The PDK used here is ASAP7 with modified .lib files: the timing, capacitance and power values were changed, while the .lef, .gds and wire RC files are unchanged. All results below are for the modified .lib, and differ from what the original PDK gives.

==> config.mk <==
export PLATFORM = asap7
export DESIGN_NAME = interrupt_sequencer
export DESIGN_NICKNAME = d
export VERILOG_FILES = /design/src/rtl/interrupt_sequencer.sv
export SDC_FILE = /design/constraint.sdc
export NUM_CORES = 1
export LEC_CHECK = 0
export BUFFER_PORTS_ARGS = -buffer_cell BUFx2_ASAP7_75t_R
export CAP_MARGIN = 20
export CORE_MARGIN = 1.5
export CORE_UTILIZATION = 54
export CORNER = WC
export CTS_CLUSTER_DIAMETER = 40
export CTS_CLUSTER_SIZE = 28
export DETAILED_ROUTE_END_ITERATION = 8
export PLACE_DENSITY = 0.82
export SYNTH_ARGS = -nofsm -noshare
export SYNTH_HDL_FRONTEND = slang
export SYNTH_SLANG_ARGS = --single-unit
export WC_NLDM_LIB_FILES = /design/modified/asap7sc7p5t_AO_RVT_SS_nldm_211120.lib /design/modified/asap7sc7p5t_INVBUF_RVT_SS_nldm_220122.lib /design/modified/asap7sc7p5t_OA_RVT_SS_nldm_211120.lib /design/modified/asap7sc7p5t_SIMPLE_RVT_SS_nldm_211120.lib /design/modified/asap7sc7p5t_SEQ_RVT_SS_nldm_220123.lib
==> constraint.sdc <==
# times in ps, capacitances in fF
create_clock -name clk -period 620 [get_ports clk]
set_clock_uncertainty 5 [all_clocks]
set_input_delay 62 -clock clk [delete_from_list [all_inputs] [get_ports clk]]
set_output_delay 62 -clock clk [all_outputs]
set_load 1 [all_outputs]
==> src/rtl/interrupt_sequencer.sv <==
// Interrupt / RTI stack sequencer: pushes PC and CCR on interrupt entry, pops them on RTI.
// Optional pending-interrupt latch is enabled with the INT_PENDING_LATCH_EN macro.
module interrupt_sequencer (
  input  logic        clk,
  input  logic        rst,
  input  logic        interrupt,
  input  logic        rti,
  input  logic        load_use,
  input  logic [31:0] pc,
  input  logic [2:0]  ccr,
  output logic        stack_sig,
  output logic        mem_wr,
  output logic        mem_rd,
  output logic        pop_pc1,
  output logic        pop_pc2,
  output logic        pop_ccr,
  output logic        flush,
  output logic        busy,
  output logic        fetch_pc_enable,
  output logic [1:0]  mem_data_sel,
  output logic [1:0]  pc_sel,
  output logic [15:0] save_data
);

  typedef enum logic [3:0] {
    IDLE,
    INT_PUSH_PCH,
    INT_PUSH_PCL,
    INT_PUSH_CCR,
    INT_VECTOR,
    RTI_POP_CCR,
    RTI_POP_PCL,
    RTI_POP_PCH,
    RTI_RESUME
  } state_e;

  state_e      state_q, state_d;
  logic [31:0] saved_pc_q, saved_pc_d;
  logic [2:0]  saved_ccr_q, saved_ccr_d;
  logic        pending_now;
  logic        int_req;
  logic        int_take;

  assign int_req  = interrupt | pending_now;
  assign int_take = (state_q == IDLE) && int_req && !rti && !load_use;

`ifdef INT_PENDING_LATCH_EN
  logic pending_q, pending_d;

  // Any request not taken this cycle is remembered once; taking an entry consumes it.
  always_comb begin
    pending_d = (pending_q | interrupt) & ~int_take;
  end

  always_ff @(posedge clk) begin
    if (rst) pending_q <= 1'b0;
    else     pending_q <= pending_d;
  end

  assign pending_now = pending_q;
`else
  assign pending_now = 1'b0;
`endif

  always_comb begin
    // NOTE: every always_comb output gets a default first so no path can infer a latch.
    state_d     = state_q;
    saved_pc_d  = saved_pc_q;
    saved_ccr_d = saved_ccr_q;
    if (!load_use) begin
      unique case (state_q)
        IDLE: begin
          if (rti) begin
            state_d = RTI_POP_CCR;
          end else if (int_req) begin
            state_d     = INT_PUSH_PCH;
            saved_pc_d  = pc;
            saved_ccr_d = ccr;
          end
        end
        INT_PUSH_PCH: state_d = INT_PUSH_PCL;
        INT_PUSH_PCL: state_d = INT_PUSH_CCR;
        INT_PUSH_CCR: state_d = INT_VECTOR;
        INT_VECTOR:   state_d = IDLE;
        RTI_POP_CCR:  state_d = RTI_POP_PCL;
        RTI_POP_PCL:  state_d = RTI_POP_PCH;
        RTI_POP_PCH:  state_d = RTI_RESUME;
        RTI_RESUME:   state_d = IDLE;
        default:      state_d = IDLE;
      endcase
    end
  end

  // NOTE: reset is synchronous, sampled on the clock edge like any other input.
  always_ff @(posedge clk) begin
    if (rst) begin
      // NOTE: sequential state uses non-blocking assignments so all flops update together.
      state_q     <= IDLE;
      saved_pc_q  <= 32'h0;
      saved_ccr_q <= 3'b0;
    end else begin
      state_q     <= state_d;
      saved_pc_q  <= saved_pc_d;
      saved_ccr_q <= saved_ccr_d;
    end
  end

  always_comb begin
    stack_sig       = 1'b0;
    mem_wr          = 1'b0;
    mem_rd          = 1'b0;
    pop_pc1         = 1'b0;
    pop_pc2         = 1'b0;
    pop_ccr         = 1'b0;
    flush           = 1'b0;
    busy            = 1'b0;
    fetch_pc_enable = 1'b1;
    mem_data_sel    = 2'b00;
    pc_sel          = 2'b00;

    if (state_q != IDLE) begin
      flush           = 1'b1;
      busy            = 1'b1;
      fetch_pc_enable = 1'b0;
    end

    unique case (state_q)
      INT_PUSH_PCH: begin stack_sig = 1'b1; mem_wr = 1'b1; mem_data_sel = 2'b01; end
      INT_PUSH_PCL: begin stack_sig = 1'b1; mem_wr = 1'b1; mem_data_sel = 2'b10; end
      INT_PUSH_CCR: begin stack_sig = 1'b1; mem_wr = 1'b1; mem_data_sel = 2'b11; end
      INT_VECTOR:   begin mem_rd = 1'b1; pc_sel = 2'b10; end
      RTI_POP_CCR:  begin stack_sig = 1'b1; mem_rd = 1'b1; pop_ccr = 1'b1; end
      RTI_POP_PCL:  begin stack_sig = 1'b1; mem_rd = 1'b1; pop_pc2 = 1'b1; end
      RTI_POP_PCH:  begin stack_sig = 1'b1; mem_rd = 1'b1; pop_pc1 = 1'b1; end
      RTI_RESUME:   pc_sel = 2'b01;
      default: ;
    endcase

    // A stall freezes the sequence: no memory side effects or redirect while held.
    if (load_use && (state_q != IDLE)) begin
      mem_wr  = 1'b0;
      mem_rd  = 1'b0;
      pop_pc1 = 1'b0;
      pop_pc2 = 1'b0;
      pop_ccr = 1'b0;
      pc_sel  = 2'b00;
    end
  end

  always_comb begin
    unique case (mem_data_sel)
      2'b01:   save_data = saved_pc_q[31:16];
      2'b10:   save_data = saved_pc_q[15:0];
      2'b11:   save_data = {13'b0, saved_ccr_q};
      default: save_data = 16'h0000;
    endcase
  end

endmodule

==> asap7_excerpts/config.mk <==
# Excerpt of asap7/config.mk
# A value set with ?= is a default, which the design's own settings replace.
export DONT_USE_CELLS          = *x1p*_ASAP7* *xp*_ASAP7*
export DONT_USE_CELLS          += SDF* ICG*
export IO_PLACER_H             ?= M4
export IO_PLACER_V             ?= M5
export MIN_ROUTING_LAYER       ?= M2
export MIN_CLK_ROUTING_LAYER   ?= M4
export MAX_ROUTING_LAYER       ?= M7
==> asap7_excerpts/tech.lef <==
# Excerpt of asap7/lef/asap7_tech_1x_201209.lef
LAYER M2
  TYPE ROUTING ;
  DIRECTION HORIZONTAL ;
  WIDTH 0.018 ;
  PITCH 0.045 0.036 ;
END M2
LAYER M3
  TYPE ROUTING ;
  DIRECTION VERTICAL ;
  PITCH 0.036 ;
  WIDTH 0.018 ;
END M3
LAYER M4
  TYPE ROUTING ;
  DIRECTION HORIZONTAL ;
  PITCH 0.048 ;
  WIDTH 0.024 ;
END M4
LAYER M5
  TYPE ROUTING ;
  DIRECTION VERTICAL ;
  PITCH 0.048 ;
  WIDTH 0.024 ;
END M5
LAYER M6
  TYPE ROUTING ;
  DIRECTION HORIZONTAL ;
  PITCH 0.064 ;
  WIDTH 0.032 ;
END M6
LAYER M7
  TYPE ROUTING ;
  DIRECTION VERTICAL ;
  PITCH 0.064 ;
  WIDTH 0.032 ;
  TYPE ROUTING ;
  DIRECTION VERTICAL ;
END M7
# Excerpt of asap7/lef/asap7sc7p5t_28_R_1x_220121a.lef
SITE asap7sc7p5t
  CLASS CORE ;
  SIZE 0.054 BY 0.270 ;
END asap7sc7p5t
==> asap7_excerpts/setRC.tcl <==
# Excerpt of asap7/setRC.tcl
# kohm/um and fF/um, for estimates until the routed wires are extracted.
set_layer_rc -layer M2 -resistance 4.62311E-02 -capacitance 1.84542E-01
set_layer_rc -layer M3 -resistance 3.63251E-02 -capacitance 1.53955E-01
set_layer_rc -layer M4 -resistance 2.03083E-02 -capacitance 1.89434E-01
set_layer_rc -layer M5 -resistance 1.93005E-02 -capacitance 1.71593E-01
set_layer_rc -layer M6 -resistance 1.18619E-02 -capacitance 1.76146E-01
set_layer_rc -layer M7 -resistance 1.25311E-02 -capacitance 1.47030E-01
set_wire_rc -signal -resistance 3.23151E-02 -capacitance 1.73323E-01
set_wire_rc -clock -resistance 5.13971E-02 -capacitance 1.44549E-01
==> asap7_excerpts/modified/cells.lib <==
/* Modified .lib (not the original ASAP7 values) */
/* Excerpt of the modified library that the flow read. It holds, for a selection of cell families,
   the type with the most instances after synthesis. It also covers part of the worst setup path
   after synthesis. Delay tables are given for some arcs of that path, cut to the rows and columns
   near its slews and loads. Where several tables fit an arc's edges, the slowest sets its delay;
   tables that set no delay on this path are left out. Further tables are examples, with their first
   few index points only. Units and nominal conditions, the same in each file, are given once. Other
   cells, attributes and tables are omitted. */
/* /design/modified/asap7sc7p5t_AO_RVT_SS_nldm_211120.lib (modified) */
library (asap7sc7p5t_AO_RVT_SS_nldm_211120) {
  delay_model : table_lookup;
  capacitive_load_unit (1,ff);
  leakage_power_unit : "1pW";
  time_unit : "1ps";
  voltage_unit : "1V";
  input_threshold_pct_fall : 50;
  input_threshold_pct_rise : 50;
  nom_voltage : 0.63;
  output_threshold_pct_fall : 50;
  output_threshold_pct_rise : 50;
  slew_lower_threshold_pct_fall : 10;
  slew_lower_threshold_pct_rise : 10;
  slew_upper_threshold_pct_fall : 90;
  slew_upper_threshold_pct_rise : 90;
  lu_table_template (delay_template_7x7_x1) {
    variable_1 : input_net_transition;
    variable_2 : total_output_net_capacitance;
  }
  cell (AO21x1_ASAP7_75t_R) {
    area : 0.08748;
    leakage_power () {
      value : 1356.23;
    }
    pin (Y) {
      direction : output;
      function : "(A1 * A2) + (B)";
      timing () {
        related_pin : "A1";
        timing_sense : positive_unate;
        timing_type : combinational;
        cell_rise (delay_template_7x7_x1) {
          index_1 ("5, 10, 20");
          index_2 ("0.72, 1.44");
          values ( \
            "23.7945, 28.8578", \
            "25.0121, 30.0784", \
            "27.3672, 32.4004" \
          );
        }
      }
    }
    pin (A1) {
      direction : input;
      capacitance : 0.591682;
    }
    pin (A2) {
      direction : input;
      capacitance : 0.60749;
    }
    pin (B) {
      direction : input;
      capacitance : 0.608512;
    }
  }
}
/* /design/modified/asap7sc7p5t_INVBUF_RVT_SS_nldm_220122.lib (modified) */
library (asap7sc7p5t_INVBUF_RVT_SS_nldm_211120) {
  lu_table_template (delay_template_7x7_x1) {
    variable_1 : input_net_transition;
    variable_2 : total_output_net_capacitance;
  }
  power_lut_template (power_template_7x7_x1) {
    variable_1 : input_transition_time;
    variable_2 : total_output_net_capacitance;
  }
  cell (BUFx6f_ASAP7_75t_R) {
    area : 0.1458;
    leakage_power () {
      value : 7298.45;
    }
    pin (Y) {
      direction : output;
      function : "A";
      timing () {
        related_pin : "A";
        timing_sense : positive_unate;
        timing_type : combinational;
        cell_fall (delay_template_7x7_x1) {
          index_1 ("20, 40, 80");
          index_2 ("11.52, 23.04");
          values ( \
            "32.5408, 41.1366", \
            "38.4525, 47.0177", \
            "47.6744, 56.4372" \
          );
        }
      }
      internal_power () {
        related_pin : "A";
        rise_power (power_template_7x7_x1) {
          index_1 ("5, 10");
          index_2 ("2.88, 5.76");
          values ( \
            "0.704199, 0.734169", \
            "0.695952, 0.725315" \
          );
        }
      }
    }
    pin (A) {
      direction : input;
      capacitance : 1.13043;
    }
  }
  cell (INVx1_ASAP7_75t_R) {
    area : 0.04374;
    leakage_power () {
      value : 714.23;
    }
    pin (Y) {
      direction : output;
      function : "!A";
      timing () {
        related_pin : "A";
        timing_sense : negative_unate;
        timing_type : combinational;
        cell_rise (delay_template_7x7_x1) {
          index_1 ("5, 10");
          index_2 ("0.72, 1.44");
          values ( \
            "16.0964, 23.6897", \
            "18.9629, 26.6087" \
          );
        }
      }
    }
    pin (A) {
      direction : input;
      capacitance : 0.549828;
    }
  }
}
/* /design/modified/asap7sc7p5t_OA_RVT_SS_nldm_211120.lib (modified) */
library (asap7sc7p5t_OA_RVT_SS_nldm_211120) {
  lu_table_template (delay_template_7x7_x1) {
    variable_1 : input_net_transition;
    variable_2 : total_output_net_capacitance;
  }
  power_lut_template (power_template_7x7_x1) {
    variable_1 : input_transition_time;
    variable_2 : total_output_net_capacitance;
  }
  cell (OA211x2_ASAP7_75t_R) {
    area : 0.11664;
    leakage_power () {
      value : 2738.56;
    }
    pin (Y) {
      direction : output;
      function : "(A1 * B * C) + (A2 * B * C)";
      timing () {
        related_pin : "B";
        timing_sense : positive_unate;
        timing_type : combinational;
        when : "(A1 * !A2 * C)";
        cell_rise (delay_template_7x7_x1) {
          index_1 ("10, 20, 40, 80");
          index_2 ("1.44, 2.88");
          values ( \
            "37.4409, 43.5067", \
            "39.8984, 45.9581", \
            "44.719, 50.76", \
            "52.9533, 59.0763" \
          );
        }
      }
      internal_power () {
        related_pin : "C";
        when : "(!A1 * A2 * B)";
        rise_power (power_template_7x7_x1) {
          index_1 ("5, 10, 20");
          index_2 ("1.44, 2.88");
          values ( \
            "0.173045, 0.17758", \
            "0.172231, 0.176779", \
            "0.170798, 0.175708" \
          );
        }
      }
    }
    pin (A1) {
      direction : input;
      capacitance : 0.420842;
    }
    pin (A2) {
      direction : input;
      capacitance : 0.447705;
    }
    pin (B) {
      direction : input;
      capacitance : 0.339396;
    }
    pin (C) {
      direction : input;
      capacitance : 0.348895;
    }
  }
}
/* /design/modified/asap7sc7p5t_SIMPLE_RVT_SS_nldm_211120.lib (modified) */
library (asap7sc7p5t_SIMPLE_RVT_SS_nldm_211120) {
  lu_table_template (delay_template_7x7_x1) {
    variable_1 : input_net_transition;
    variable_2 : total_output_net_capacitance;
  }
  cell (AND2x2_ASAP7_75t_R) {
    area : 0.08748;
    leakage_power () {
      value : 2642.4;
    }
    pin (Y) {
      direction : output;
      function : "(A * B)";
      timing () {
        related_pin : "A";
        timing_sense : positive_unate;
        timing_type : combinational;
        cell_rise (delay_template_7x7_x1) {
          index_1 ("5, 10");
          index_2 ("1.44, 2.88, 5.76");
          values ( \
            "36.5478, 43.876, 56.7832", \
            "38.3895, 45.7141, 58.6304" \
          );
        }
      }
    }
    pin (A) {
      direction : input;
      capacitance : 0.55937;
    }
    pin (B) {
      direction : input;
      capacitance : 0.612985;
    }
  }
  cell (NAND2x1_ASAP7_75t_R) {
    area : 0.08748;
    leakage_power () {
      value : 897.512;
    }
    pin (Y) {
      direction : output;
      function : "(!A) + (!B)";
      timing () {
        related_pin : "B";
        timing_sense : negative_unate;
        timing_type : combinational;
        cell_rise (delay_template_7x7_x1) {
          index_1 ("5, 10, 20");
          index_2 ("0.72, 1.44");
          values ( \
            "11.137, 15.5434", \
            "12.565, 17.022", \
            "15.7932, 20.0877" \
          );
        }
      }
    }
    pin (A) {
      direction : input;
      capacitance : 0.887903;
    }
    pin (B) {
      direction : input;
      capacitance : 0.887466;
    }
  }
  cell (NOR2x1_ASAP7_75t_R) {
    area : 0.08748;
    leakage_power () {
      value : 1704.19;
    }
    pin (Y) {
      direction : output;
      function : "(!A * !B)";
      timing () {
        related_pin : "A";
        timing_sense : negative_unate;
        timing_type : combinational;
        cell_rise (delay_template_7x7_x1) {
          index_1 ("5, 10, 20");
          index_2 ("0.72, 1.44");
          values ( \
            "11.7135, 15.6196", \
            "13.0845, 17.0196", \
            "15.4578, 19.4223" \
          );
        }
      }
    }
    pin (A) {
      direction : input;
      capacitance : 1.10944;
    }
    pin (B) {
      direction : input;
      capacitance : 1.12767;
    }
  }
  cell (OR3x1_ASAP7_75t_R) {
    area : 0.08748;
    leakage_power () {
      value : 1730.51;
    }
    pin (Y) {
      direction : output;
      function : "(A) + (B) + (C)";
    }
    pin (A) {
      direction : input;
      capacitance : 0.719424;
    }
    pin (B) {
      direction : input;
      capacitance : 0.669283;
    }
    pin (C) {
      direction : input;
      capacitance : 0.669965;
    }
  }
  cell (OR5x1_ASAP7_75t_R) {
    area : 0.11664;
    pin (Y) {
      direction : output;
      function : "(A) + (B) + (C) + (D) + (E)";
      timing () {
        related_pin : "D";
        timing_sense : positive_unate;
        timing_type : combinational;
        cell_fall (delay_template_7x7_x1) {
          index_1 ("20, 40, 80");
          index_2 ("0.72, 1.44");
          values ( \
            "87.8719, 96.445", \
            "91.8549, 100.421", \
            "98.7166, 107.29" \
          );
        }
      }
    }
    pin (A) {
      direction : input;
      capacitance : 0.632806;
    }
    pin (B) {
      direction : input;
      capacitance : 0.569508;
    }
    pin (C) {
      direction : input;
      capacitance : 0.567484;
    }
    pin (D) {
      direction : input;
      capacitance : 0.569161;
    }
    pin (E) {
      direction : input;
      capacitance : 0.617888;
    }
  }
  cell (XOR2x2_ASAP7_75t_R) {
    area : 0.16038;
    leakage_power () {
      value : 3258.61;
    }
    pin (Y) {
      direction : output;
      function : "(A * !B) + (!A * B)";
      timing () {
        related_pin : "A";
        timing_sense : positive_unate;
        timing_type : combinational;
        when : "!B";
        cell_rise (delay_template_7x7_x1) {
          index_1 ("5, 10");
          index_2 ("1.44, 2.88, 5.76");
          values ( \
            "37.5801, 44.5261, 56.4942", \
            "39.2371, 46.1683, 58.1279" \
          );
        }
      }
    }
    pin (A) {
      direction : input;
      capacitance : 0.83031;
    }
    pin (B) {
      direction : input;
      capacitance : 0.883133;
    }
  }
}
/* /design/modified/asap7sc7p5t_SEQ_RVT_SS_nldm_220123.lib (modified) */
library (asap7sc7p5t_SEQ_RVT_SS_nldm_220123) {
  lu_table_template (delay_template_7x7) {
    variable_1 : input_net_transition;
    variable_2 : total_output_net_capacitance;
  }
  power_lut_template (passive_power_template_7x1) {
    variable_1 : input_transition_time;
  }
  cell (DFFHQNx1_ASAP7_75t_R) {
    area : 0.2916;
    leakage_power () {
      value : 3557.51;
    }
    pin (QN) {
      direction : output;
      function : "IQN";
      timing () {
        related_pin : "CLK";
        timing_sense : non_unate;
        timing_type : rising_edge;
        cell_rise (delay_template_7x7) {
          index_1 ("5, 10, 20");
          index_2 ("2.88, 5.76, 11.52");
          values ( \
            "112.199, 138.799, 186.678", \
            "114.477, 141.072, 188.955", \
            "119.102, 145.708, 193.58" \
          );
        }
      }
    }
    pin (CLK) {
      direction : input;
      capacitance : 0.549365;
      internal_power () {
        when : "(!D * !QN)";
        fall_power (passive_power_template_7x1) {
          index_1 ("5, 10, 20");
          values ( \
            "0.740135, 0.736686, 0.729967" \
          );
        }
      }
    }
    pin (D) {
      direction : input;
      capacitance : 0.645413;
    }
    ff (IQN,IQNN) {
      clocked_on : "CLK";
      next_state : "!D";
    }
  }
}
# results with the modified .lib
## Cells and area after synthesis, for the excerpt's cell types

Cells by type:

| cell | count | area (sq um) |
|---|---|---|
| DFFHQNx1 | 39 | 11.372 |
| NAND2x1 | 39 | 3.412 |
| BUFx6f | 37 | 5.395 |
| OA211x2 | 37 | 4.316 |
| NOR2x1 | 8 | 0.700 |
| INVx1 | 8 | 0.350 |
| AND2x2 | 4 | 0.350 |
| OR3x1 | 4 | 0.350 |
| AO21x1 | 3 | 0.262 |
| XOR2x2 | 1 | 0.160 |
| OR5x1 | 1 | 0.117 |
| other types (14) | 51 | 6.648 |
| all cells | 232 | 33.432 |

## Slew, load and delay along the worst setup path after synthesis

Ideal clock, no wire load.

- Path kind: register to register
- Clock arrival at the launching flip-flop: 0.0 ps

Arcs:

| cell | timing arc | edges | slew at the input (ps) | output load (fF) | cell delay (ps) | arrival at the output (ps) |
|---|---|---|---|---|---|---|
| DFFHQNx1 | CLK->QN | rise->rise | 0.0 | 4.80 | 127.7 | 127.7 |
| NAND2x2 | A->Y | rise->fall | 106.4 | 9.26 | 45.9 | 173.6 |
| OR5x1 | D->Y | fall->fall | 54.4 | 1.13 | 99.2 | 272.8 |
| BUFx6f | A->Y | fall->fall | 37.3 | 15.38 | 40.5 | 313.3 |
| BUFx12f | A->Y | fall->fall | 28.4 | 8.87 | 29.1 | 342.4 |
| NAND2x1 | B->Y | fall->rise | 13.6 | 0.34 | 11.4 | 353.8 |
| OA211x2 | B->Y | rise->rise | 24.2 | 1.13 | 39.6 | 393.4 |
| BUFx6f | A->Y | rise->rise | 19.0 | 0.65 | 19.6 | 413.0 |

- Arrival time: 413.0 ps
- Data required time: 581.5 ps
- Path slack: 168.4 ps

# results with the modified .lib
==> reports/qor.txt <==
vias in the first global route: 1909
Int Power: 138 µW
clk slew on worst S/H paths: 60 ps
hold worst-path end: saved_pc_q[31]
DP HPWL: 427 µm
diode count: 0
Hold Crit Depth: 2
Sink Count: 39
Distinct cells, synth: 25
Die Y: 10.9 µm
Post-synth ARST share: 0
CP most frequent cell: OR3x1
final setup TNS: 0 ps
Peak VDD IR: 1230 µV
hold_sp: pc[31]
CP Data Required Time: 553 ps
Comb power frac: 0.190
TritonCTS Buffers: 5
FF-to-FF setup slack: 91 ps
fraction of layout cells with a size suffix above 1: 0.525
Max stage delay on crit path: 156 ps
DP Area: 32.6 µm²
mapped cell area: 33.4 µm²
Startpoint Class: flop
Least-Margin Pin Slew: 187 ps
Pre-antenna DRT Iters: 2
dominant cell type by area after synthesis: DFFHQNx1
Critical Path Sink Type: primary output
die width: 10.9 µm
Max Slew Vio Count: 0
H-tree levels: 2
CTS tree: done
top post-synthesis cells by area: DFFHQNx1 34%, BUFx6f 16%, OA211x2 13%
wire length on M2: 230 µm
FP Rows: 28
largest delay contributor family on the critical path: simple AND/OR/NAND/NOR gates
clock latency on the worst-skew pair: 69 ps
CP Buf/Inv Count: 3
Final Hold Viols: 0
reg2reg start: state_q[2]
outcome: complete, no violations
port bufs: 68
Total GRT Usage: 0.0592
Routed M4 length: 48 µm
sw frac: 0.215
Synth top area share: 0.340
placed insts: 308
CORE AREA: 59.2 µm²
syn nets: 272
P&R area growth vs syn: 0.131%
routed vias/inst: 6.57
uppermost layer routed: M5
Final Util: 0.566
reg2reg end: saved_ccr_q[1]
Tcrit/Tclk final: 0.947
first-pass GRT wire length: 919 µm
Clock Power Share: 0.203
clk buf depth: 2
max_cap viols: 0
Reg power frac: 0.606
slowest cell on the critical path: DFFHQNx1
number of fill cells in the layout: 331
RSZ-0062 raised after global routing: no
Worst slew margin: 0.415
critical path peak fanout: 6
worst setup margin: 33.0 ps
pwr dens: 5280 mW/mm²
post-layout net count: 301
Final ANT Viol Nets: 0
min-delay worst type: input pin to flop
non-filler cells, final: 317
minimum clock period: 587 ps
total routed wirelength: 587 µm
mean area per synthesized cell: 0.144 µm²
Remaining DRCs: 0
reg2reg path depth: 5
Most used DFF post-synth: DFFHQNx1
Initial Util: 0.565
Mapped Cells: 232
Design Area, Final: 33.5 µm²
Top Ports: 69
GPL Wtd Cong: 0.557
Die ar.: 118 µm²
critical path cell sequence: INVx2 > OR3x1 > OR3x1 > INVx1 > BUFx2
dpl ws: 106 ps
routed via count: 2083
largest net degree at the start of global routing: 71
Setup CP Type: flop to primary output
Yosys warnings: 1
post-DR wirelength/cell: 1.85 µm
WL M3: 264 µm
Leak: 495 nW
Root Driver: BUFx2
switching power: 38.0 µW
Worst Path Arrival: 520 ps
fmax: 1700 MHz
Yosys reg bits: 39
Seq/Total Area, Yosys: 0.340
Final setup viols: 0
GRT overflow: 0
Iter 0 DRT Violations: 58
worst max path at each step:
stage / slack [ps] / endpoint / from / depth (start not counted)
after global placement: 113 / save_data[5] / state_q[2] / 4
after detailed placement: 106 / save_data[12] / state_q[2] / 4
after floorplan: 168 / saved_pc_q[19] / state_q[3] / 7
after CTS: 12 / save_data[12] / state_q[2] / 4
final: 33 / pop_pc1 / state_q[3] / 5
after global routing: 9 / pop_pc1 / state_q[3] / 5
cell usage in the layout (no fill, tap or decap), drive strengths merged:
cell type  instances
AND2               4
AND3               4
AND4               2
AND5               1
AO21               3
AO32               1
AOI21              1
BUF               81
CKINVDC            1
DFFHQN            39
INV               11
NAND2             40
NOR2               8
OA21               2
OA211             37
OA22               3
OAI22             13
OR2                2
OR3                4
OR4                2
OR5                1
XOR2               1
power by group through the flow:
| stage | sequential [mW] | combinational, mW | clock [mW] |
|---|---|---|---|
| after detailed placement | 0.111 | 0.0332 | 0 |
| after floorplan | 0.111 | 0.0405 | 0 |
| final | 0.107 | 0.0337 | 0.0359 |
| after global placement | 0.111 | 0.0330 | 0 |
| after CTS | 0.107 | 0.0335 | 0.0363 |
| after global routing | 0.108 | 0.0350 | 0.0385 |
logic make-up (layout without fill, tap and decap cells):
logic type / after synthesis / in the layout / synth area share
and+or+nand+nor: 68 / 68 / 0.183
buffers and inverters: 64 / 93 / 0.252
AOI/OAI and AO/OA: 60 / 60 / 0.220
DFF: 39 / 39 / 0.340
xor gates and xnor gates: 1 / 1 / 0.00480
metal layers:
| layer | GRT usage | vias to the layer above |
|---|---|---|
| M4 | 0.0313 | 49 |
| M6 | 0 | 0 |
| M3 | 0.105 | 123 |
| M7 | 0 | - |
| M1 | - | 825 |
| M2 | 0.125 | 1086 |
| M5 | 0.0302 | 0 |
layout make-up:
| type | count | area (µm²) | share of cell area |
|---|---|---|---|
| Clock buffer | 5 | 0.365 | 0.0109 |
| Clock inverter | 2 | 0.394 | 0.0118 |
| Inverter | 10 | 0.481 | 0.0144 |
| Multi-Input combinational cell | 129 | 13.6 | 0.408 |
| Tap cell | 56 | 1.63 | 0.0488 |
| Sequential cell | 39 | 11.4 | 0.340 |
| Timing Repair Buffer | 76 | 5.58 | 0.167 |
registers in the layout, indices dropped and copies added, names as in the netlist:
register and cells:
saved_pc_q 32, state_q 4, saved_ccr_q 3
metrics by stage:
stage / hold slack [ps] / power, mW
after floorplan: 44.9 / 0.151
after detailed placement: 71.4 / 0.145
final: 9.79 / 0.177
after global placement: 71.0 / 0.144
after global routing: 2.47 / 0.181
after CTS: 0.399 / 0.177
repair_timing:
action / in CTS / in global routing
endpoints found under the hold margin: 1 / 1
endpoints found under the setup margin: 0 / 13
setup buffers: 0 / 0
hold buffers: 1 / 1
resized for setup: 0 / 1
cells in the mapped netlist, types with 3 or more instances:
master,instances
OR3x1,4
NAND2x1,39
NOR2x1,8
OA211x2,37
BUFx12f,7
BUFx2,10
AND2x2,4
AO21x1,3
AND3x1,4
OA22x2,3
OAI22x1,13
INVx1,8
BUFx6f,37
DFFHQNx1,39
No activity file was read; power rests on OpenSTA's default activity.
